### config.mk
export PLATFORM = asap7
export DESIGN_NAME = shutdown_sequencer
export DESIGN_NICKNAME = d
export VERILOG_FILES = /design/src/rtl/shutdown_sequencer.sv
export SDC_FILE = /design/constraint.sdc
export NUM_CORES = 1
export LEC_CHECK = 0
export BUFFER_PORTS_ARGS = -buffer_cell BUFx2_ASAP7_75t_R
export CORE_MARGIN = 0.5
export CORE_UTILIZATION = 30
export CORNER = BC
export CTS_BUF_LIST = BUFx16f_ASAP7_75t_R
export CTS_CLUSTER_DIAMETER = 50
export DETAILED_ROUTE_END_ITERATION = 8
export PLACE_DENSITY_LB_ADDON = 0.05
export SLEW_MARGIN = 25
export SYNTH_ARGS = -nofsm -noshare
export SYNTH_HDL_FRONTEND = slang
export SYNTH_SLANG_ARGS = --single-unit
export TNS_END_PERCENT = 1
### constraint.sdc
# times in ps, capacitances in fF
create_clock -name clk -period 480 [get_ports clk]
set_clock_uncertainty 10 [all_clocks]
set_input_delay 24 -clock clk [delete_from_list [all_inputs] [get_ports clk]]
set_output_delay 24 -clock clk [all_outputs]
set_load 2 [all_outputs]
### src/rtl/shutdown_sequencer.sv
// -----------------------------------------------------------------------------
// shutdown_sequencer
//
// Power-rail sequencer for the shutdown controller. Brings NUM_RAILS supply
// enables up in ascending order and down in descending order. Each step waits
// for the matching power-good input, bounded by a timeout, and then holds for a
// fixed settle delay. An orderly shutdown request or a watchdog timeout starts
// power-down. A power-good timeout, or loss of power-good while ON, latches a
// fault that drops every rail at once and only clears on reset.
//
// Optional feature (compile-time macro SHUTDOWN_SEQ_WDT_KICK_EN):
//   defined     - while ON, wdt_kick pulses for one cycle every KICK_CYC cycles
//   not defined - wdt_kick is tied low and no kick counter is built
//
// Ports:
//   clk          in   system clock
//   rst_n        in   asynchronous active-low reset
//   power_on     in   rising edge requests power-up
//   shutdown_req in   rising edge requests orderly power-down
//   wdt_timeout  in   level; high forces power-down
//   pg           in   per-rail power-good, synchronous to clk
//   rail_en      out  per-rail enable, registered
//   state        out  OFF=0, PWR_UP=1, ON=2, PWR_DN=3, FAULT=4
//   busy         out  high in PWR_UP or PWR_DN
//   done         out  one-cycle pulse on entry to ON or to OFF
//   fault        out  high in FAULT
//   wdt_kick     out  watchdog kick pulse (see macro above)
// -----------------------------------------------------------------------------
module shutdown_sequencer #(
    parameter int unsigned CLK_HZ        = 24000000,
    parameter int unsigned NUM_RAILS     = 4,
    parameter int unsigned STEP_US       = 1000,
    parameter int unsigned PG_TIMEOUT_US = 5000,
    parameter int unsigned KICK_MS       = 100
) (
    input  logic                 clk,
    input  logic                 rst_n,
    input  logic                 power_on,
    input  logic                 shutdown_req,
    input  logic                 wdt_timeout,
    input  logic [NUM_RAILS-1:0] pg,
    output logic [NUM_RAILS-1:0] rail_en,
    output logic [2:0]           state,
    output logic                 busy,
    output logic                 done,
    output logic                 fault,
    output logic                 wdt_kick
);

    localparam logic [31:0] STEP_CYC = 32'((CLK_HZ / 1000000) * STEP_US);
    localparam logic [31:0] PG_CYC   = 32'((CLK_HZ / 1000000) * PG_TIMEOUT_US);
    localparam logic [31:0] KICK_CYC = 32'((CLK_HZ / 1000) * KICK_MS);
    localparam int unsigned IDX_W    = (NUM_RAILS > 1) ? $clog2(NUM_RAILS) : 1;
    localparam logic [IDX_W-1:0] LAST_IDX = IDX_W'(NUM_RAILS - 1);

    // Elaboration-time parameter sanity checks.
    if (NUM_RAILS < 1 || NUM_RAILS > 8) begin : g_bad_num_rails
        $error("shutdown_sequencer: NUM_RAILS must be in 1..8");
    end
    if (KICK_CYC == 32'd0) begin : g_bad_kick
        $error("shutdown_sequencer: KICK_MS must give a non-zero kick period");
    end

    typedef enum logic [2:0] {
        S_OFF    = 3'd0,
        S_PWR_UP = 3'd1,
        S_ON     = 3'd2,
        S_PWR_DN = 3'd3,
        S_FAULT  = 3'd4
    } state_t;

    state_t           st;
    logic [IDX_W-1:0] idx;
    logic [31:0]      cnt;
    logic             settling;

    // -------------------------------------------------------------------------
    // Edge detection. edge_arm stays low for the first cycle after reset so the
    // delay registers can capture the live input level: an input held high
    // through reset therefore never looks like a rising edge.
    // -------------------------------------------------------------------------
    logic edge_arm;
    logic power_on_d;
    logic shutdown_req_d;
    logic power_on_rise;
    logic shutdown_rise;

    always_ff @(posedge clk or negedge rst_n) begin
        if (!rst_n) begin
            edge_arm       <= 1'b0;
            power_on_d     <= 1'b0;
            shutdown_req_d <= 1'b0;
        end else begin
            edge_arm       <= 1'b1;
            power_on_d     <= power_on;
            shutdown_req_d <= shutdown_req;
        end
    end

    assign power_on_rise = edge_arm & power_on & ~power_on_d;
    assign shutdown_rise = edge_arm & shutdown_req & ~shutdown_req_d;

    // -------------------------------------------------------------------------
    // Step bookkeeping shared by PWR_UP and PWR_DN.
    // Each rail has two phases: waiting for pg to reach its target level
    // (settling=0, bounded by PG_CYC) and the settle hold (settling=1). The
    // cycle in which pg is first seen at target counts as the first settle
    // cycle, so a step completes exactly STEP_CYC cycles after pg arrives.
    // -------------------------------------------------------------------------
    logic             trigger;
    logic             pg_ok;
    logic [31:0]      cnt_inc;
    logic             step_done;
    logic             pg_timeout;
    logic [IDX_W-1:0] idx_up;
    logic [IDX_W-1:0] idx_dn;

    always_comb begin
        trigger    = shutdown_rise | wdt_timeout;
        pg_ok      = (st == S_PWR_DN) ? ~pg[idx] : pg[idx];
        cnt_inc    = cnt + 32'd1;
        step_done  = settling ? (cnt_inc >= STEP_CYC)
                              : (pg_ok && (STEP_CYC <= 32'd1));
        pg_timeout = !settling && !pg_ok && (cnt_inc >= PG_CYC);
        idx_up     = idx + 1'b1;
        idx_dn     = idx - 1'b1;
    end

    always_comb begin
        busy = (st == S_PWR_UP) || (st == S_PWR_DN);
    end

    assign state = st;

    // -------------------------------------------------------------------------
    // Sequencer
    // -------------------------------------------------------------------------
    always_ff @(posedge clk or negedge rst_n) begin
        if (!rst_n) begin
            st       <= S_OFF;
            rail_en  <= '0;
            idx      <= '0;
            cnt      <= '0;
            settling <= 1'b0;
            done     <= 1'b0;
            fault    <= 1'b0;
        end else begin
            done <= 1'b0;
            case (st)
                S_OFF: begin
                    if (power_on_rise && !trigger) begin
                        st       <= S_PWR_UP;
                        idx      <= '0;
                        rail_en  <= NUM_RAILS'(1);
                        cnt      <= '0;
                        settling <= 1'b0;
                    end
                end

                S_PWR_UP: begin
                    if (trigger) begin
                        // Abort: descend from the rail currently being raised.
                        // Its enable drops now so its pg can be waited low.
                        st           <= S_PWR_DN;
                        rail_en[idx] <= 1'b0;
                        cnt          <= '0;
                        settling     <= 1'b0;
                    end else if (pg_timeout) begin
                        st      <= S_FAULT;
                        rail_en <= '0;
                        fault   <= 1'b1;
                    end else if (step_done) begin
                        cnt      <= '0;
                        settling <= 1'b0;
                        if (idx == LAST_IDX) begin
                            st   <= S_ON;
                            done <= 1'b1;
                        end else begin
                            idx             <= idx_up;
                            rail_en[idx_up] <= 1'b1;
                        end
                    end else if (settling || !pg_ok) begin
                        cnt <= cnt_inc;
                    end else begin
                        settling <= 1'b1;
                        cnt      <= 32'd1;
                    end
                end

                S_ON: begin
                    // pg loss wins over a simultaneous shutdown trigger.
                    if (pg != '1) begin
                        st      <= S_FAULT;
                        rail_en <= '0;
                        fault   <= 1'b1;
                    end else if (trigger) begin
                        st                <= S_PWR_DN;
                        idx               <= LAST_IDX;
                        rail_en[LAST_IDX] <= 1'b0;
                        cnt               <= '0;
                        settling          <= 1'b0;
                    end
                end

                S_PWR_DN: begin
                    if (pg_timeout) begin
                        st      <= S_FAULT;
                        rail_en <= '0;
                        fault   <= 1'b1;
                    end else if (step_done) begin
                        cnt      <= '0;
                        settling <= 1'b0;
                        if (idx == '0) begin
                            st   <= S_OFF;
                            done <= 1'b1;
                        end else begin
                            idx             <= idx_dn;
                            rail_en[idx_dn] <= 1'b0;
                        end
                    end else if (settling || !pg_ok) begin
                        cnt <= cnt_inc;
                    end else begin
                        settling <= 1'b1;
                        cnt      <= 32'd1;
                    end
                end

                S_FAULT: begin
                    rail_en <= '0;
                    fault   <= 1'b1;
                end

                default: begin
                    st      <= S_FAULT;
                    rail_en <= '0;
                    fault   <= 1'b1;
                end
            endcase
        end
    end

    // -------------------------------------------------------------------------
    // Watchdog kick
    // -------------------------------------------------------------------------
`ifdef SHUTDOWN_SEQ_WDT_KICK_EN
    logic [31:0] kick_cnt;
    logic        stay_on;

    // Mirrors the ON exit conditions so no kick is issued on the cycle the
    // sequencer leaves ON.
    always_comb begin
        stay_on = (st == S_ON) && (pg == '1) && !trigger;
    end

    always_ff @(posedge clk or negedge rst_n) begin
        if (!rst_n) begin
            kick_cnt <= '0;
            wdt_kick <= 1'b0;
        end else begin
            wdt_kick <= 1'b0;
            if (stay_on) begin
                if (kick_cnt + 32'd1 >= KICK_CYC) begin
                    kick_cnt <= '0;
                    wdt_kick <= 1'b1;
                end else begin
                    kick_cnt <= kick_cnt + 32'd1;
                end
            end else begin
                kick_cnt <= '0;
            end
        end
    end
`else
    assign wdt_kick = 1'b0;
`endif

endmodule

### asap7_excerpts/config.mk
# Some lines of asap7/config.mk
# A value set with ?= is a default, which the design's own settings replace.
export DONT_USE_CELLS          = *x1p*_ASAP7* *xp*_ASAP7*
export DONT_USE_CELLS          += SDF* ICG*
export IO_PLACER_H             ?= M4
export IO_PLACER_V             ?= M5
export PLACE_DENSITY ?= 0.60
export MIN_ROUTING_LAYER       ?= M2
export MIN_CLK_ROUTING_LAYER   ?= M4
export MAX_ROUTING_LAYER       ?= M7
### asap7_excerpts/tech.lef
# Some lines of asap7/lef/asap7_tech_1x_201209.lef
LAYER M2
  TYPE ROUTING ;
  DIRECTION HORIZONTAL ;
  WIDTH 0.018 ;
  PITCH 0.045 0.036 ;
END M2
LAYER M3
  TYPE ROUTING ;
  DIRECTION VERTICAL ;
  PITCH 0.036 ;
  WIDTH 0.018 ;
END M3
LAYER M4
  TYPE ROUTING ;
  DIRECTION HORIZONTAL ;
  PITCH 0.048 ;
  WIDTH 0.024 ;
END M4
LAYER M5
  TYPE ROUTING ;
  DIRECTION VERTICAL ;
  PITCH 0.048 ;
  WIDTH 0.024 ;
END M5
LAYER M6
  TYPE ROUTING ;
  DIRECTION HORIZONTAL ;
  PITCH 0.064 ;
  WIDTH 0.032 ;
END M6
LAYER M7
  TYPE ROUTING ;
  DIRECTION VERTICAL ;
  PITCH 0.064 ;
  WIDTH 0.032 ;
  TYPE ROUTING ;
  DIRECTION VERTICAL ;
END M7
# Some lines of asap7/lef/asap7sc7p5t_28_R_1x_220121a.lef
SITE asap7sc7p5t
  CLASS CORE ;
  SIZE 0.054 BY 0.270 ;
END asap7sc7p5t
### asap7_excerpts/setRC.tcl
# Some lines of asap7/setRC.tcl
# kohm/um and fF/um, for estimates until the routed wires are extracted.
set_layer_rc -layer M2 -resistance 4.62311E-02 -capacitance 1.84542E-01
set_layer_rc -layer M3 -resistance 3.63251E-02 -capacitance 1.53955E-01
set_layer_rc -layer M4 -resistance 2.03083E-02 -capacitance 1.89434E-01
set_layer_rc -layer M5 -resistance 1.93005E-02 -capacitance 1.71593E-01
set_layer_rc -layer M6 -resistance 1.18619E-02 -capacitance 1.76146E-01
set_layer_rc -layer M7 -resistance 1.25311E-02 -capacitance 1.47030E-01
set_wire_rc -signal -resistance 3.23151E-02 -capacitance 1.73323E-01
set_wire_rc -clock -resistance 5.13971E-02 -capacitance 1.44549E-01
### asap7_excerpts/cells.lib
/* Excerpt of the cell library that the flow read, with its values unchanged. Cells: for some kinds
   of gate, the type with the most total area after synthesis of run 1. It also covers part of the
   worst setup path after layout of run 1. Some of that path's arcs have their delay table, in full.
   Further tables are examples, with their first few index points only. All files have the units and
   conditions of the first. Everything else is left out. */
/* asap7/lib/NLDM/asap7sc7p5t_OA_RVT_FF_nldm_211120.lib.gz */
library (asap7sc7p5t_OA_RVT_FF_nldm_211120) {
  delay_model : table_lookup;
  capacitive_load_unit (1,ff);
  leakage_power_unit : "1pW";
  time_unit : "1ps";
  voltage_unit : "1V";
  input_threshold_pct_fall : 50;
  input_threshold_pct_rise : 50;
  nom_temperature : 0;
  nom_voltage : 0.77;
  output_threshold_pct_fall : 50;
  output_threshold_pct_rise : 50;
  slew_lower_threshold_pct_fall : 10;
  slew_lower_threshold_pct_rise : 10;
  slew_upper_threshold_pct_fall : 90;
  slew_upper_threshold_pct_rise : 90;
  operating_conditions (PVT_0P77V_0C) {
    process : 1;
    temperature : 0;
    voltage : 0.77;
  }
  cell (OAI22x1_ASAP7_75t_R) {
    area : 0.1458;
    leakage_power () {
      value : 120.078;
    }
    pin (Y) {
      direction : output;
      function : "(!A1 * !A2) + (!B1 * !B2)";
    }
    pin (A1) {
      direction : input;
      capacitance : 1.19764;
    }
    pin (A2) {
      direction : input;
      capacitance : 1.33519;
    }
    pin (B1) {
      direction : input;
      capacitance : 1.10439;
    }
    pin (B2) {
      direction : input;
      capacitance : 1.24926;
    }
  }
}
/* asap7/lib/NLDM/asap7sc7p5t_SIMPLE_RVT_FF_nldm_211120.lib.gz */
library (asap7sc7p5t_SIMPLE_RVT_FF_nldm_250407) {
  lu_table_template (delay_template_7x7) {
    variable_1 : input_net_transition;
    variable_2 : total_output_net_capacitance;
  }
  power_lut_template (power_template_7x7) {
    variable_1 : input_transition_time;
    variable_2 : total_output_net_capacitance;
  }
  cell (NAND2x2_ASAP7_75t_R) {
    area : 0.1458;
    pin (Y) {
      direction : output;
      function : "(!A) + (!B)";
      timing () {
        related_pin : "A";
        timing_sense : negative_unate;
        timing_type : combinational;
        cell_rise (delay_template_7x7) {
          index_1 ("5, 10, 20, 40, 80, 160, 320");
          index_2 ("1.44, 2.88, 5.76, 11.52, 23.04, 46.08, 92.16");
          values ( \
            "7.70223, 9.71987, 13.6363, 21.3366, 36.6264, 67.135, 128.084", \
            "9.34862, 11.3785, 15.3199, 23.0438, 38.3531, 68.8662, 129.848", \
            "12.2252, 14.6549, 18.7669, 26.515, 41.8539, 72.3806, 133.367", \
            "16.3774, 19.5022, 24.8643, 33.517, 48.88, 79.4439, 140.475", \
            "22.4811, 26.5498, 33.5988, 44.9362, 62.9085, 93.5507, 154.657", \
            "31.7285, 37.1278, 46.3945, 61.2255, 84.9883, 121.485, 183.076", \
            "46.8582, 53.7978, 65.5195, 85.1937, 116.415, 164.683, 238.864" \
          );
        }
      }
    }
    pin (A) {
      direction : input;
      capacitance : 2.09909;
    }
    pin (B) {
      direction : input;
      capacitance : 2.22176;
    }
  }
  cell (NOR2x1_ASAP7_75t_R) {
    area : 0.08748;
    cell_leakage_power : 45.8729;
    leakage_power () {
      value : 45.8729;
    }
    pin (Y) {
      direction : output;
      function : "(!A * !B)";
      internal_power () {
        related_pin : "B";
        rise_power (power_template_7x7) {
          index_1 ("5, 10");
          index_2 ("0.72, 1.44");
          values ( \
            "0.582777, 0.596245", \
            "0.567803, 0.578972" \
          );
        }
      }
    }
    pin (A) {
      direction : input;
      capacitance : 1.08944;
    }
    pin (B) {
      direction : input;
      capacitance : 1.10419;
    }
  }
  cell (OR3x2_ASAP7_75t_R) {
    area : 0.10206;
    pin (Y) {
      direction : output;
      function : "(A) + (B) + (C)";
      timing () {
        related_pin : "A";
        timing_sense : positive_unate;
        timing_type : combinational;
        cell_fall (delay_template_7x7) {
          index_1 ("5, 10, 20, 40, 80, 160, 320");
          index_2 ("1.44, 2.88, 5.76, 11.52, 23.04, 46.08, 92.16");
          values ( \
            "22.7368, 25.6574, 30.3851, 38.3175, 52.4881, 79.5631, 133.181", \
            "23.9562, 26.8677, 31.597, 39.5291, 53.6926, 80.7688, 134.41", \
            "26.8068, 29.7121, 34.4338, 42.3575, 56.557, 83.638, 137.268", \
            "32.2855, 35.246, 39.9826, 47.9098, 62.1098, 89.1965, 142.821", \
            "40.2805, 43.2826, 48.1743, 56.2906, 70.7073, 97.8667, 151.453", \
            "52.152, 55.3652, 60.4281, 68.5809, 82.9737, 110.359, 164.051", \
            "70.3984, 73.9392, 79.4132, 87.9408, 102.48, 129.606, 183.379" \
          );
        }
      }
    }
    pin (A) {
      direction : input;
      capacitance : 0.654571;
    }
    pin (B) {
      direction : input;
      capacitance : 0.613134;
    }
    pin (C) {
      direction : input;
      capacitance : 0.643408;
    }
  }
}
/* asap7/lib/NLDM/asap7sc7p5t_SEQ_RVT_FF_nldm_220123.lib */
library (asap7sc7p5t_SEQ_RVT_FF_nldm_220123) {
  power_lut_template (passive_power_template_7x1) {
    variable_1 : input_transition_time;
  }
  cell (DFFASRHQNx1_ASAP7_75t_R) {
    area : 0.37908;
    leakage_power () {
      value : 190.671;
    }
    pin (QN) {
      direction : output;
      function : "IQN";
    }
    pin (CLK) {
      direction : input;
      capacitance : 0.503152;
      internal_power () {
        when : "(!D * !RESETN * !SETN * !QN)";
        rise_power (passive_power_template_7x1) {
          index_1 ("5, 10, 20");
          values ( \
            "0.3345, 0.32966, 0.324972" \
          );
        }
      }
    }
    pin (D) {
      direction : input;
      capacitance : 0.623429;
    }
    pin (RESETN) {
      direction : input;
      capacitance : 0.802909;
    }
    pin (SETN) {
      direction : input;
      capacitance : 1.16446;
    }
    ff (IQN,IQNN) {
      clear : "!SETN";
      clocked_on : "CLK";
      next_state : "!D";
      preset : "!RESETN";
    }
  }
}
# After elaboration in Yosys (flattened, before gate mapping)

Cells that the tools add are included.
W data, S select, Z words.

Flip-flop bits (word level): 47

Add/sub/neg operators: 3
Order comparisons: 8
Equality and inequality tests: 24
Mux-type cells: 71
Bitwise logic cells: 15
Reductions and logical operators: 20

Operator list:

| operator                | number |
|---|---|
| $mux W32                | 7 |
| $pmux W32 S4            | 1 |
| $mux W3                 | 11 |
| $add A32 B1 Y32 const B | 1 |
| $ge A32 B15 Y1 const B  | 1 |
| $ge A32 B17 Y1 const B  | 1 |
| $mux W4                 | 8 |
| $mux W1                 | 24 |
| $ne A2 B2 Y1 const B    | 11 |
| $mux W2                 | 10 |
| $pmux W4 S4             | 1 |
| $pmux W3 S5             | 1 |
| $ne A4 B4 Y1 const B    | 3 |
| $reduce_and A6 Y1       | 2 |
| $reduce_and A11 Y1      | 1 |
| $lt A2 B3 Y1 const B    | 3 |
| $ne A3 B3 Y1 const B    | 3 |
| $and A4 B4 Y4           | 2 |
| $not A4 Y4              | 2 |
| $pmux W1 S4             | 2 |
| $pmux W2 S4             | 1 |
| $reduce_and A7 Y1       | 1 |
| $demux W1 S2            | 3 |
| $eq A3 B2 Y1 const B    | 2 |
| other kinds (22)        | 39 |

# Depth between registers and ports, before layout

Gate-level depths: netlist of run 1.

Word-level depth: 11
Mapped depth: 13
Gate-level depth less buffers: 10

# Worst setup path before layout of run 1

No wires, ideal clock.

Path kind: register to register
Start: register cnt[2]
End: register cnt[15]
Arrival time: 359.6 ps
Slack: 94.8 ps
Cell stages (with the launch flop): 13
Cell sequence: DFFASRHQNx1 -> OR4x2 -> OR2x2 -> BUFx6f -> OR3x2 -> OR5x1 -> AO221x1 -> OR4x2 -> AO221x2 -> BUFx6f -> OR4x1 -> OA21x2 -> OAI22x1

Longest elaborated chain between the ends: 7
Elaborated cells on any way between the ends: 10

RTL lines:

| item                   | line | RTL |
|---|---|---|
| from (decl)            | 74   | `logic [31:0] cnt;` |
| from (signal assigned) | 183  | `cnt <= cnt_inc;` |
| from (signal assigned) | 221  | `cnt <= cnt_inc;` |
| $add A32 B1 Y32 (*)    | 121  | `cnt_inc = cnt + 32'd1;` |
| $ge A32 B15 Y1         | 122  | `step_done = settling ? (cnt_inc >= STEP_CYC)` |
| $mux W1                | 122  |  |
| $mux W32               | 172  | `end else if (step_done) begin` |
| $mux W32 (*)           | 206  | `if (pg_timeout) begin` |
| $mux W32               | 161  | `if (trigger) begin` |
| $pmux W32 S4 (*)       | 149  | `case (st)` |

Every way passes the cells marked *; elsewhere a longest branch is shown, timed or not.
A chain may end at the register's enable or synchronous reset.

# Worst setup path in the final report of run 1

Start: register cnt[2]
End: register cnt[6]

Same word-level chain as after synthesis.

# Cells and area after synthesis of run 1, for the excerpt's cell types

Cells by type:

| cell type                     | number | area of all instances (sq um) |
|---|---|---|
| DFFASRHQNx1                   | 47     | 17.817 |
| NOR2x1                        | 30     | 2.624 |
| OAI22x1                       | 17     | 2.479 |
| OR3x2                         | 3      | 0.306 |
| NAND2x2                       | 1      | 0.146 |
| types not in the excerpt (40) | 260    | 25.150 |
| all cells                     | 358    | 48.522 |

# Cell delays on the worst setup path of the routed design of run 1

Loads are pin plus wire capacitance. Wire resistance can move a delay away from a plain table lookup.

Path kind: register to register
Clock arrival at the launching flip-flop: 32.8 ps

Arc by arc:

| cell type   | timing arc | edges        | wire delay to the input (ps) | input slew (ps) | fanout | load (fF) | cell delay (ps) |
|---|---|---|---|---|---|---|---|
| DFFASRHQNx1 | CLK -> QN  | rise -> fall | 0.0                          | 9.8             | 7      | 5.62      | 57.2 |
| OR4x2       | C -> Y     | fall -> fall | 0.4                          | 41.1            | 8      | 6.40      | 46.3 |
| OR2x2       | A -> Y     | fall -> fall | 1.1                          | 26.5            | 10     | 9.25      | 31.6 |
| OR3x2       | A -> Y     | fall -> fall | 1.6                          | 29.4            | 6      | 5.52      | 36.2 |
| OR5x1       | D -> Y     | fall -> fall | 1.0                          | 21.9            | 1      | 0.84      | 34.3 |
| AO221x1     | B1 -> Y    | fall -> fall | 0.1                          | 12.2            | 3      | 2.03      | 25.0 |
| OR4x2       | C -> Y     | fall -> fall | 0.2                          | 15.6            | 6      | 6.57      | 42.2 |
| NAND2x2     | A -> Y     | fall -> rise | 1.1                          | 26.9            | 19     | 17.20     | 35.1 |
| OA21x2      | A2 -> Y    | rise -> rise | 1.7                          | 61.7            | 23     | 30.53     | 58.2 |
| OAI22x1     | A2 -> Y    | rise -> fall | 16.5                         | 115.2           | 1      | 0.94      | 18.6 |

Arrival time: 441.5 ps
Required time: 495.3 ps
Slack: 53.8 ps

==> results of run 1 <==
[critical path, stage by stage (launching register included)]
cell and delay [ps]:
DFFASRHQNx1 57, OR4x2 46, OR2x2 32, OR3x2 36, OR5x1 34, AO221x1 25
OR4x2 42, NAND2x2 35, OA21x2 58, OAI22x1 19
[cell usage after synthesis, types with 2 or more instances]
cell         instances
INVx1               39
OR4x2                4
NOR3x1               3
XNOR2x2              5
AO221x1              2
BUFx6f               2
OAI21x1             10
AO22x1               2
OR5x1                4
DFFASRHQNx1         47
OAI22x1             17
OA21x2              23
OA31x2               2
AO31x2               3
AND5x1               2
OR4x1               10
OR3x1               15
OR3x4                4
AO21x1              28
BUFx4f               4
AND4x1               3
AND3x1              11
AO32x1               2
NOR2x1              30
NAND2x1             16
AOI211x1             3
BUFx2               11
OR3x2                3
BUFx3                4
AND2x2              13
AOI22x1              3
OR2x2               11
AOI21x1              5
OA211x2              6
[power breakdown]
group	switching (W)	internal, W
sequential	0.0000781	0.000191
combinational	0.000194	0.000180
clock	0.0000643	0.0000983
total	0.000336	0.000470
[worst paths after layout]
path | start | end | slack [ps] | depth (start not counted)
max | cnt[2] | cnt[6] | 54 | 9
min | power_on | power_on_d | 5 | 3
max reg2reg | cnt[2] | cnt[6] | 54 | 9
min reg2reg | cnt[26] | cnt[26] | 33 | 1
max in group asynchronous | rst_n | cnt[13] | 414 | 1
min in group asynchronous | rst_n | rail_en[1] | 10 | 1
[layout make-up]
cell class	instances	area (µm²)	share of cell area, %
Clock buffer	5	1.60	2.91
Inverter	39	1.71	3.09
Tap cell	92	2.68	4.87
Sequential cell	47	17.8	32.3
Timing Repair Buffer	26	1.95	3.54
Clock inverter	3	0.233	0.423
Multi-Input combinational cell	249	27.0	49.0
Tie cell	49	2.14	3.89
[stage by stage]
| step | util [%] | total power [W] |
|---|---|---|
| 3_3_place_gp | 33.8 | 0.000647 |
| 2_1_floorplan | - | 0.000621 |
| 4_1_cts | 35.1 | 0.000812 |
| 3_5_place_dp | 33.8 | 0.000647 |
| 6_report | 35.1 | 0.000806 |
| 5_1_grt | 35.1 | 0.000840 |
[cells by family (layout without fill, tap and decap cells)]
group | Yosys count | count (layout) | share of synthesized area (%)
AND/OR/NAND/NOR | 133 | 133 | 26.3
AO/OA/AOI/OAI | 110 | 110 | 27.4
buffers and inverters | 60 | 73 | 7.45
flip-flops | 47 | 47 | 36.7
XOR/XNOR | 6 | 6 | 1.98
other | 2 | 49 | 0.180
[layer usage]
| metal | vias to the layer above | track usage [%] | wire length (µm) |
|---|---|---|---|
| M1 | 1333 | - | - |
| M4 | 19 | 1.42 | 37 |
| M7 | - | 0 | 0 |
| M3 | 109 | 13.6 | 498 |
| M5 | 0 | 1.87 | 18 |
| M2 | 2000 | 17.1 | 468 |
| M6 | 0 | 0 | 0 |
[registers in the layout, indices dropped and copies added, names as in the netlist]
register and flops:
done 1, power_on_d 1, rail_en 4, shutdown_req_d 1, edge_arm 1, fault 1
idx 2, cnt 32, settling 1, state 3
==> run metrics, run 1 <==
status complete, no violations; Core ar. 157 µm²; largest net degree at the start of global routing 48; Die Width 13.7 µm; Longest Clk Path Bufs 2; GRT Resource Usage Total 6.98%; Critical Path RT 495 ps; cts hold-fix bufs 4; DR vias 3461; CTS sink count 47; f_max 2350 MHz; most common cell after layout, fill and taps aside TIEHIx1; Post-synth ARST share 100%; post-synth top area share 36.7%; Setup CP Type flop to flop; period utilisation layout 88.8%; via/cell ratio 6.79; dpl ws 64.3 ps; Final Non-Filler Cells 510; most frequent cells in the layout TIEHIx1 (48), DFFASRHQNx1 (47), INVx1 (39), NOR2x1 (30), AO21x1 (28); Lkg Pwr 28.1 nW; Worst setup EP type flop; port bufs 18; latest clock arrival within the worst-skew pair 34 ps; layout cell share with drive strength beyond 1 27.5%; DRC viols 0; clock-pin slew on the worst setup and hold paths 10 ps; root buffer cell BUFx16f; Final ANT Viol Nets 0; number of distinct library cells after synthesis 45; Fin. Hold Viols 0; DIE AREA 188 µm²; vias in the first global route 3170; sequential cell area fraction in the yosys report 36.7%; critical path data arrival time 441 ps; Synth warnings 1; Final Max Tran Viols 0; Final Wtd Congestion 0.515; hpwl dp 737 µm; DRT iter0 DRCs 66; CTS-repair resized insts 0; standard-cell rows 46; Critical Path Fanout Max 23; max_slew headroom 47.8%; IO Pins 20; WL/cell 2.01 µm; first-pass GRT wire length 1680 µm; total CTS buffers 5; final net count 426; Layout area overhead 13.6%; hold crit path type input pin to flop; Initial Util 30.9%; setup repair bufs after CTS 0; Final Worst Setup Slack 53.8 ps; Mapped Cells 358; Setup TNS 0 ps; Pwr Density 14600 nW/µm²; CTS tree built; RSZ-0062 raised after global routing no; measured slew at the worst slew-check pin 167 ps; peak supply drop 3380 µV; CP startpoint kind flop; final setup violation count 0; maxcap violations 0; #FFs+latches synth 47; Synth Flop Type DFFASRHQNx1; mapped cell area 48.5 µm²; height of the die 13.7 µm; Placed Cells 498; drt first pass iters 4; Post-Route WL 1020 µm; Finished Cell Area 55.1 µm²; FILL cells 792; Synth area leaders DFFASRHQNx1 (37%), NOR2x1 (5.4%), OAI22x1 (5.1%), AO21x1 (5.0%), OA21x2 (4.8%); Final min period 426 ps; Antenna Cells 0; htree depth 2; Placed Area 53.0 µm²; leading area contributor after synthesis DFFASRHQNx1; Synth Area per Inst 0.136 µm²; total global routing overflow 0; Hold WS 5.46 ps
No activity file was read; power rests on OpenSTA's default activity.
==> run 2: changes to the inputs <==
--- a/config.mk
+++ b/config.mk
@@ -6,10 +6,11 @@
 export NUM_CORES = 1
 export LEC_CHECK = 0
 export BUFFER_PORTS_ARGS = -buffer_cell BUFx2_ASAP7_75t_R
-export CORE_MARGIN = 0.5
+export CORE_ASPECT_RATIO = 0.75
+export CORE_MARGIN = 1
 export CORE_UTILIZATION = 30
 export CORNER = BC
-export CTS_BUF_LIST = BUFx16f_ASAP7_75t_R
+export CTS_BUF_LIST = BUFx8_ASAP7_75t_R
 export CTS_CLUSTER_DIAMETER = 50
 export DETAILED_ROUTE_END_ITERATION = 8
 export PLACE_DENSITY_LB_ADDON = 0.05
==> run 2 against run 1 <==
Hold slack lost 0.16 ps. Core utilization shrank 0.86 points. Critical path depth is the same. Clock power shrank 36%. Via count grew 2.3%. Die area grew 15%. Sequential share of layout area grew 0.58 points. Clock-buffer cell count is the same. Largest cell class unchanged. Largest power group unchanged.
==> run metrics, run 2 (synthesized netlist as in run 1, its figures left out) <==
RSZ-0062 raised after global routing no; FILL cells 807; Layout area overhead 11.6%; Final Worst Setup Slack 57.7 ps; Critical Path RT 501 ps; final setup violation count 0; maxcap violations 0; WL/cell 2.06 µm; Final Wtd Congestion 0.553; first-pass GRT wire length 1620 µm; peak supply drop 2250 µV; CTS sink count 47; htree depth 2; M3 WL 451 µm; dpl ws 63.7 ps; hpwl dp 750 µm; CTS-repair resized insts 0; GRT Resource Usage Total 5.86%; Final ANT Viol Nets 0; Antenna Cells 0; max layer used M5; layout cell share with drive strength beyond 1 27.6%; total global routing overflow 0; drt first pass iters 4; most frequent cells in the layout TIEHIx1 (48), DFFASRHQNx1 (47), INVx1 (40), NOR2x1 (30), AO21x1 (28); Worst setup EP type flop; Initial Util 30.7%; DRT iter0 DRCs 188; Pwr Density 13800 nW/µm²; Final Max Tran Viols 0; total CTS buffers 5; M2 wire length 515 µm; Setup CP Type flop to flop; final net count 428; max_slew headroom 48.1%; most common cell after layout, fill and taps aside TIEHIx1; f_max 2370 MHz; Setup TNS 0 ps; Top reg by flops cnt; measured slew at the worst slew-check pin 166 ps; critical path data arrival time 443 ps; height of the die 13.0 µm; Placed Area 52.7 µm²; largest net degree at the start of global routing 48; via/cell ratio 7.08; vias in the first global route 3124; latest clock arrival within the worst-skew pair 39 ps; CP startpoint kind flop; cts hold-fix bufs 6; DIE AREA 217 µm²; status complete, no violations; Critical Path Fanout Max 23; Lkg Pwr 27.3 nW; WL M4 46 µm; hold crit path type input pin to async pin; DRC viols 0; standard-cell rows 40; Pwr Total 0.000750 W; max reg flops 32; Post-Route WL 1030 µm; Longest Clk Path Bufs 2; IO Pins 20; period utilisation layout 88.0%; Die Width 16.7 µm; setup repair bufs after CTS 0; DR vias 3540; root buffer cell BUFx8; Final min period 422 ps; Finished Cell Area 54.2 µm²; Fin. Hold Viols 0; clock-pin slew on the worst setup and hold paths 15 ps; port bufs 18; Core ar. 158 µm²; CTS tree built
## run 2: final timing paths
check / from / end / slack (ps) / cells past startpoint
worst min-delay path: rst_n / cnt[12] / 5 / 1
worst min register to register: cnt[14] / cnt[14] / 33 / 1
max in group asynchronous: rst_n / rail_en[0] / 421 / 1
min in group clk: shutdown_req / shutdown_req_d / 10 / 4
worst max-delay path: cnt[1] / cnt[5] / 58 / 9
worst max register to register: cnt[1] / cnt[5] / 58 / 9
## run 2: cell type report
| cell class | count | area, µm² | share of cell area (%) |
|---|---|---|---|
| inverter | 39 | 1.71 | 3.15 |
| tie | 49 | 2.14 | 3.96 |
| clock inverter | 3 | 0.190 | 0.350 |
| multi-input combinational | 249 | 27.0 | 49.9 |
| tap | 80 | 2.33 | 4.31 |
| sequential | 47 | 17.8 | 32.9 |
| clock buffer | 5 | 0.875 | 1.62 |
| timing repair buffer | 28 | 2.10 | 3.88 |
## run 2: power by group
part           switching [W]  leakage (nW)  internal, W  total, W
combinational       0.000196          21.4     0.000181  0.000377
sequential         0.0000776          5.03     0.000190  0.000268
clock              0.0000545         0.875    0.0000501  0.000105
total               0.000329          27.3     0.000421  0.000750
## run 2: stage by stage
stage,hold WS [ps],instances,utilization [%]
global placement,16.5,486,33.3
detailed placement,16.4,486,33.3
global route,9.55,500,34.3
CTS,8.96,500,34.3
finish,5.29,500,34.3
floorplan,-2.90,405,-
## run 2: routing by layer
metal / vias to the layer above / global-route usage [%]
M7: - / 0
M6: 0 / 0
M5: 0 / 1.14
M4: 18 / 1.45
M3: 119 / 10.3
M2: 2066 / 15.8
M1: 1337 / -
## run 2: worst max-delay path, stage by stage (launching register included)
cell and delay (ps):
DFFASRHQNx1 58, OR4x2 47, OR2x2 31, OR3x2 37, OR5x1 35, AO221x1 25
OR4x2 42, NAND2x2 35, OA21x2 62, OAI22x1 17
==> run 3: changes to the inputs <==
--- a/config.mk
+++ b/config.mk
@@ -6,6 +6,8 @@
 export NUM_CORES = 1
 export LEC_CHECK = 0
 export BUFFER_PORTS_ARGS = -buffer_cell BUFx2_ASAP7_75t_R
+export CELL_PAD_IN_SITES_DETAIL_PLACEMENT = 1
+export CELL_PAD_IN_SITES_GLOBAL_PLACEMENT = 1
 export CORE_ASPECT_RATIO = 0.75
 export CORE_MARGIN = 1
 export CORE_UTILIZATION = 30
==> constraint.sdc (replaced) <==
# times in ps, capacitances in fF
create_clock -name clk -period 530 [get_ports clk]
set_clock_uncertainty 10 [all_clocks]
set_input_delay 26.5 -clock clk [delete_from_list [all_inputs] [get_ports clk]]
set_output_delay 26.5 -clock clk [all_outputs]
set_load 2 [all_outputs]
==> run 3 against run 2 <==
Final area down 0.65%. Largest power group unchanged. Final cell count down 0.80%. Sequential share of layout area up 0.21 points. Critical endpoint is now cnt[12].
==> run metrics, run 3 (synthesized netlist as in run 1, its figures left out) <==
Final min period 424 ps; vias in the first global route 3267; Antenna Cells 0; RSZ-0062 raised after global routing no; Fin. Hold Viols 0; DRC viols 0; Final Max Tran Viols 0; FILL cells 929; Placed Area 52.3 µm²; max_slew headroom 47.6%; hold crit path type input pin to async pin; largest net degree at the start of global routing 48; root buffer cell BUFx8; M3 WL 469 µm; DRT iter0 DRCs 95; most common cell after layout, fill and taps aside TIEHIx1; Initial Util 30.7%; IO Pins 20; Critical Path Fanout Max 23; max reg flops 32; Hold WS 7.87 ps; most frequent CP cell OR4x2; setup repair bufs after CTS 0; cts hold-fix bufs 5; Core ar. 158 µm²; Layout area overhead 10.9%; standard-cell rows 40; M2 wire length 536 µm; Top reg by flops cnt; final net count 424; status complete, no violations; Setup TNS 0 ps; WL M4 42 µm; Final Wtd Congestion 0.527; latest clock arrival within the worst-skew pair 39 ps; Pwr Total 0.000676 W; GRT Resource Usage Total 6.19%; maxcap violations 0; DR vias 3468; first-pass GRT wire length 1710 µm; port bufs 18; clock-pin slew on the worst setup and hold paths 15 ps; f_max 2360 MHz; Worst setup EP type flop; worst r2r path cells 9; CP max stage cell OA21x2; via/cell ratio 6.99; Setup CP Type flop to flop; most frequent cells in the layout TIEHIx1 (48), DFFASRHQNx1 (47), INVx1 (40), NOR2x1 (30), AO21x1 (28); CTS-repair resized insts 0; Lkg Pwr 26.8 nW; DIE AREA 217 µm²; Reg area 17.8 µm²; Critical Path RT 551 ps; WL/cell 2.16 µm; final setup violation count 0; Pwr Density 12600 nW/µm²; worst path cell trace OR4x2, OR2x2, OR3x2, OR5x1, AO221x1, OR4x2, NAND2x2, OA21x2, OAI22x1; Largest stage delay, worst path 62 ps; Final Non-Filler Cells 496; period utilisation layout 80.1%; total global routing overflow 0; drt first pass iters 5; htree depth 2; height of the die 13.0 µm; Placed Cells 482; critical path data arrival time 445 ps; CTS sink count 47; area of the multi-input gates 27.0 µm²; Die Width 16.7 µm; Finished Cell Area 53.8 µm²; measured slew at the worst slew-check pin 168 ps; CP startpoint kind flop; CTS tree built; FF-to-FF End cnt[12]; worst reg-to-reg setup slack 106 ps; Post-Route WL 1070 µm; layout cell share with drive strength beyond 1 26.9%; peak supply drop 2490 µV; total CTS buffers 5; Longest Clk Path Bufs 2; Final ANT Viol Nets 0; RR Startpoint cnt[1]; hpwl dp 782 µm
run 3: cell types whose count changed in the layout (fill, tap and decap cells not counted):
cell and change:
BUFx3 -4
run 3: worst max-delay path: cells and delay by family (launching register included):
family | cells | cell delay, ps
AOI/OAI and AO/OA | 3 | 106
DFF | 1 | 58
and+or+nand+nor | 6 | 227
run 3: worst max path at each step:
stage	startpoint	endpoint	slack (ps)
floorplan	cnt[2]	cnt[15]	145
global placement	cnt[1]	cnt[6]	116
detailed placement	cnt[1]	cnt[5]	111
CTS	cnt[1]	cnt[12]	107
global route	cnt[1]	cnt[12]	92
finish	cnt[1]	cnt[12]	106
run 3: layout make-up:
type / instances / share of cell area, %
multi-input combinational: 249 / 50.2
sequential: 47 / 33.1
tap: 80 / 4.33
tie: 49 / 3.98
timing repair buffer: 24 / 3.25
inverter: 39 / 3.17
clock buffer: 5 / 1.63
clock inverter: 3 / 0.352
run 3: stage by stage:
step | utilization, % | setup WS, ps
2_1_floorplan | - | 145
5_1_grt | 34.0 | 92.2
4_1_cts | 34.0 | 107
3_5_place_dp | 33.1 | 111
6_report | 34.0 | 106
3_3_place_gp | 33.1 | 116
run 3: routing by layer:
metal	up-vias	GRT usage [%]	part of all wire (%)
M7	-	0	0
M6	0	0	0
M5	0	1.29	2.1
M4	24	1.49	3.9
M3	99	11.2	44
M2	2016	16.3	50
M1	1329	-	-
run 3: report_power, final:
part / switching [W] / internal, W
Clock: 0.0000488 / 0.0000453
Sequential: 0.0000799 / 0.000173
Combinational: 0.000169 / 0.000160
Total: 0.000297 / 0.000378
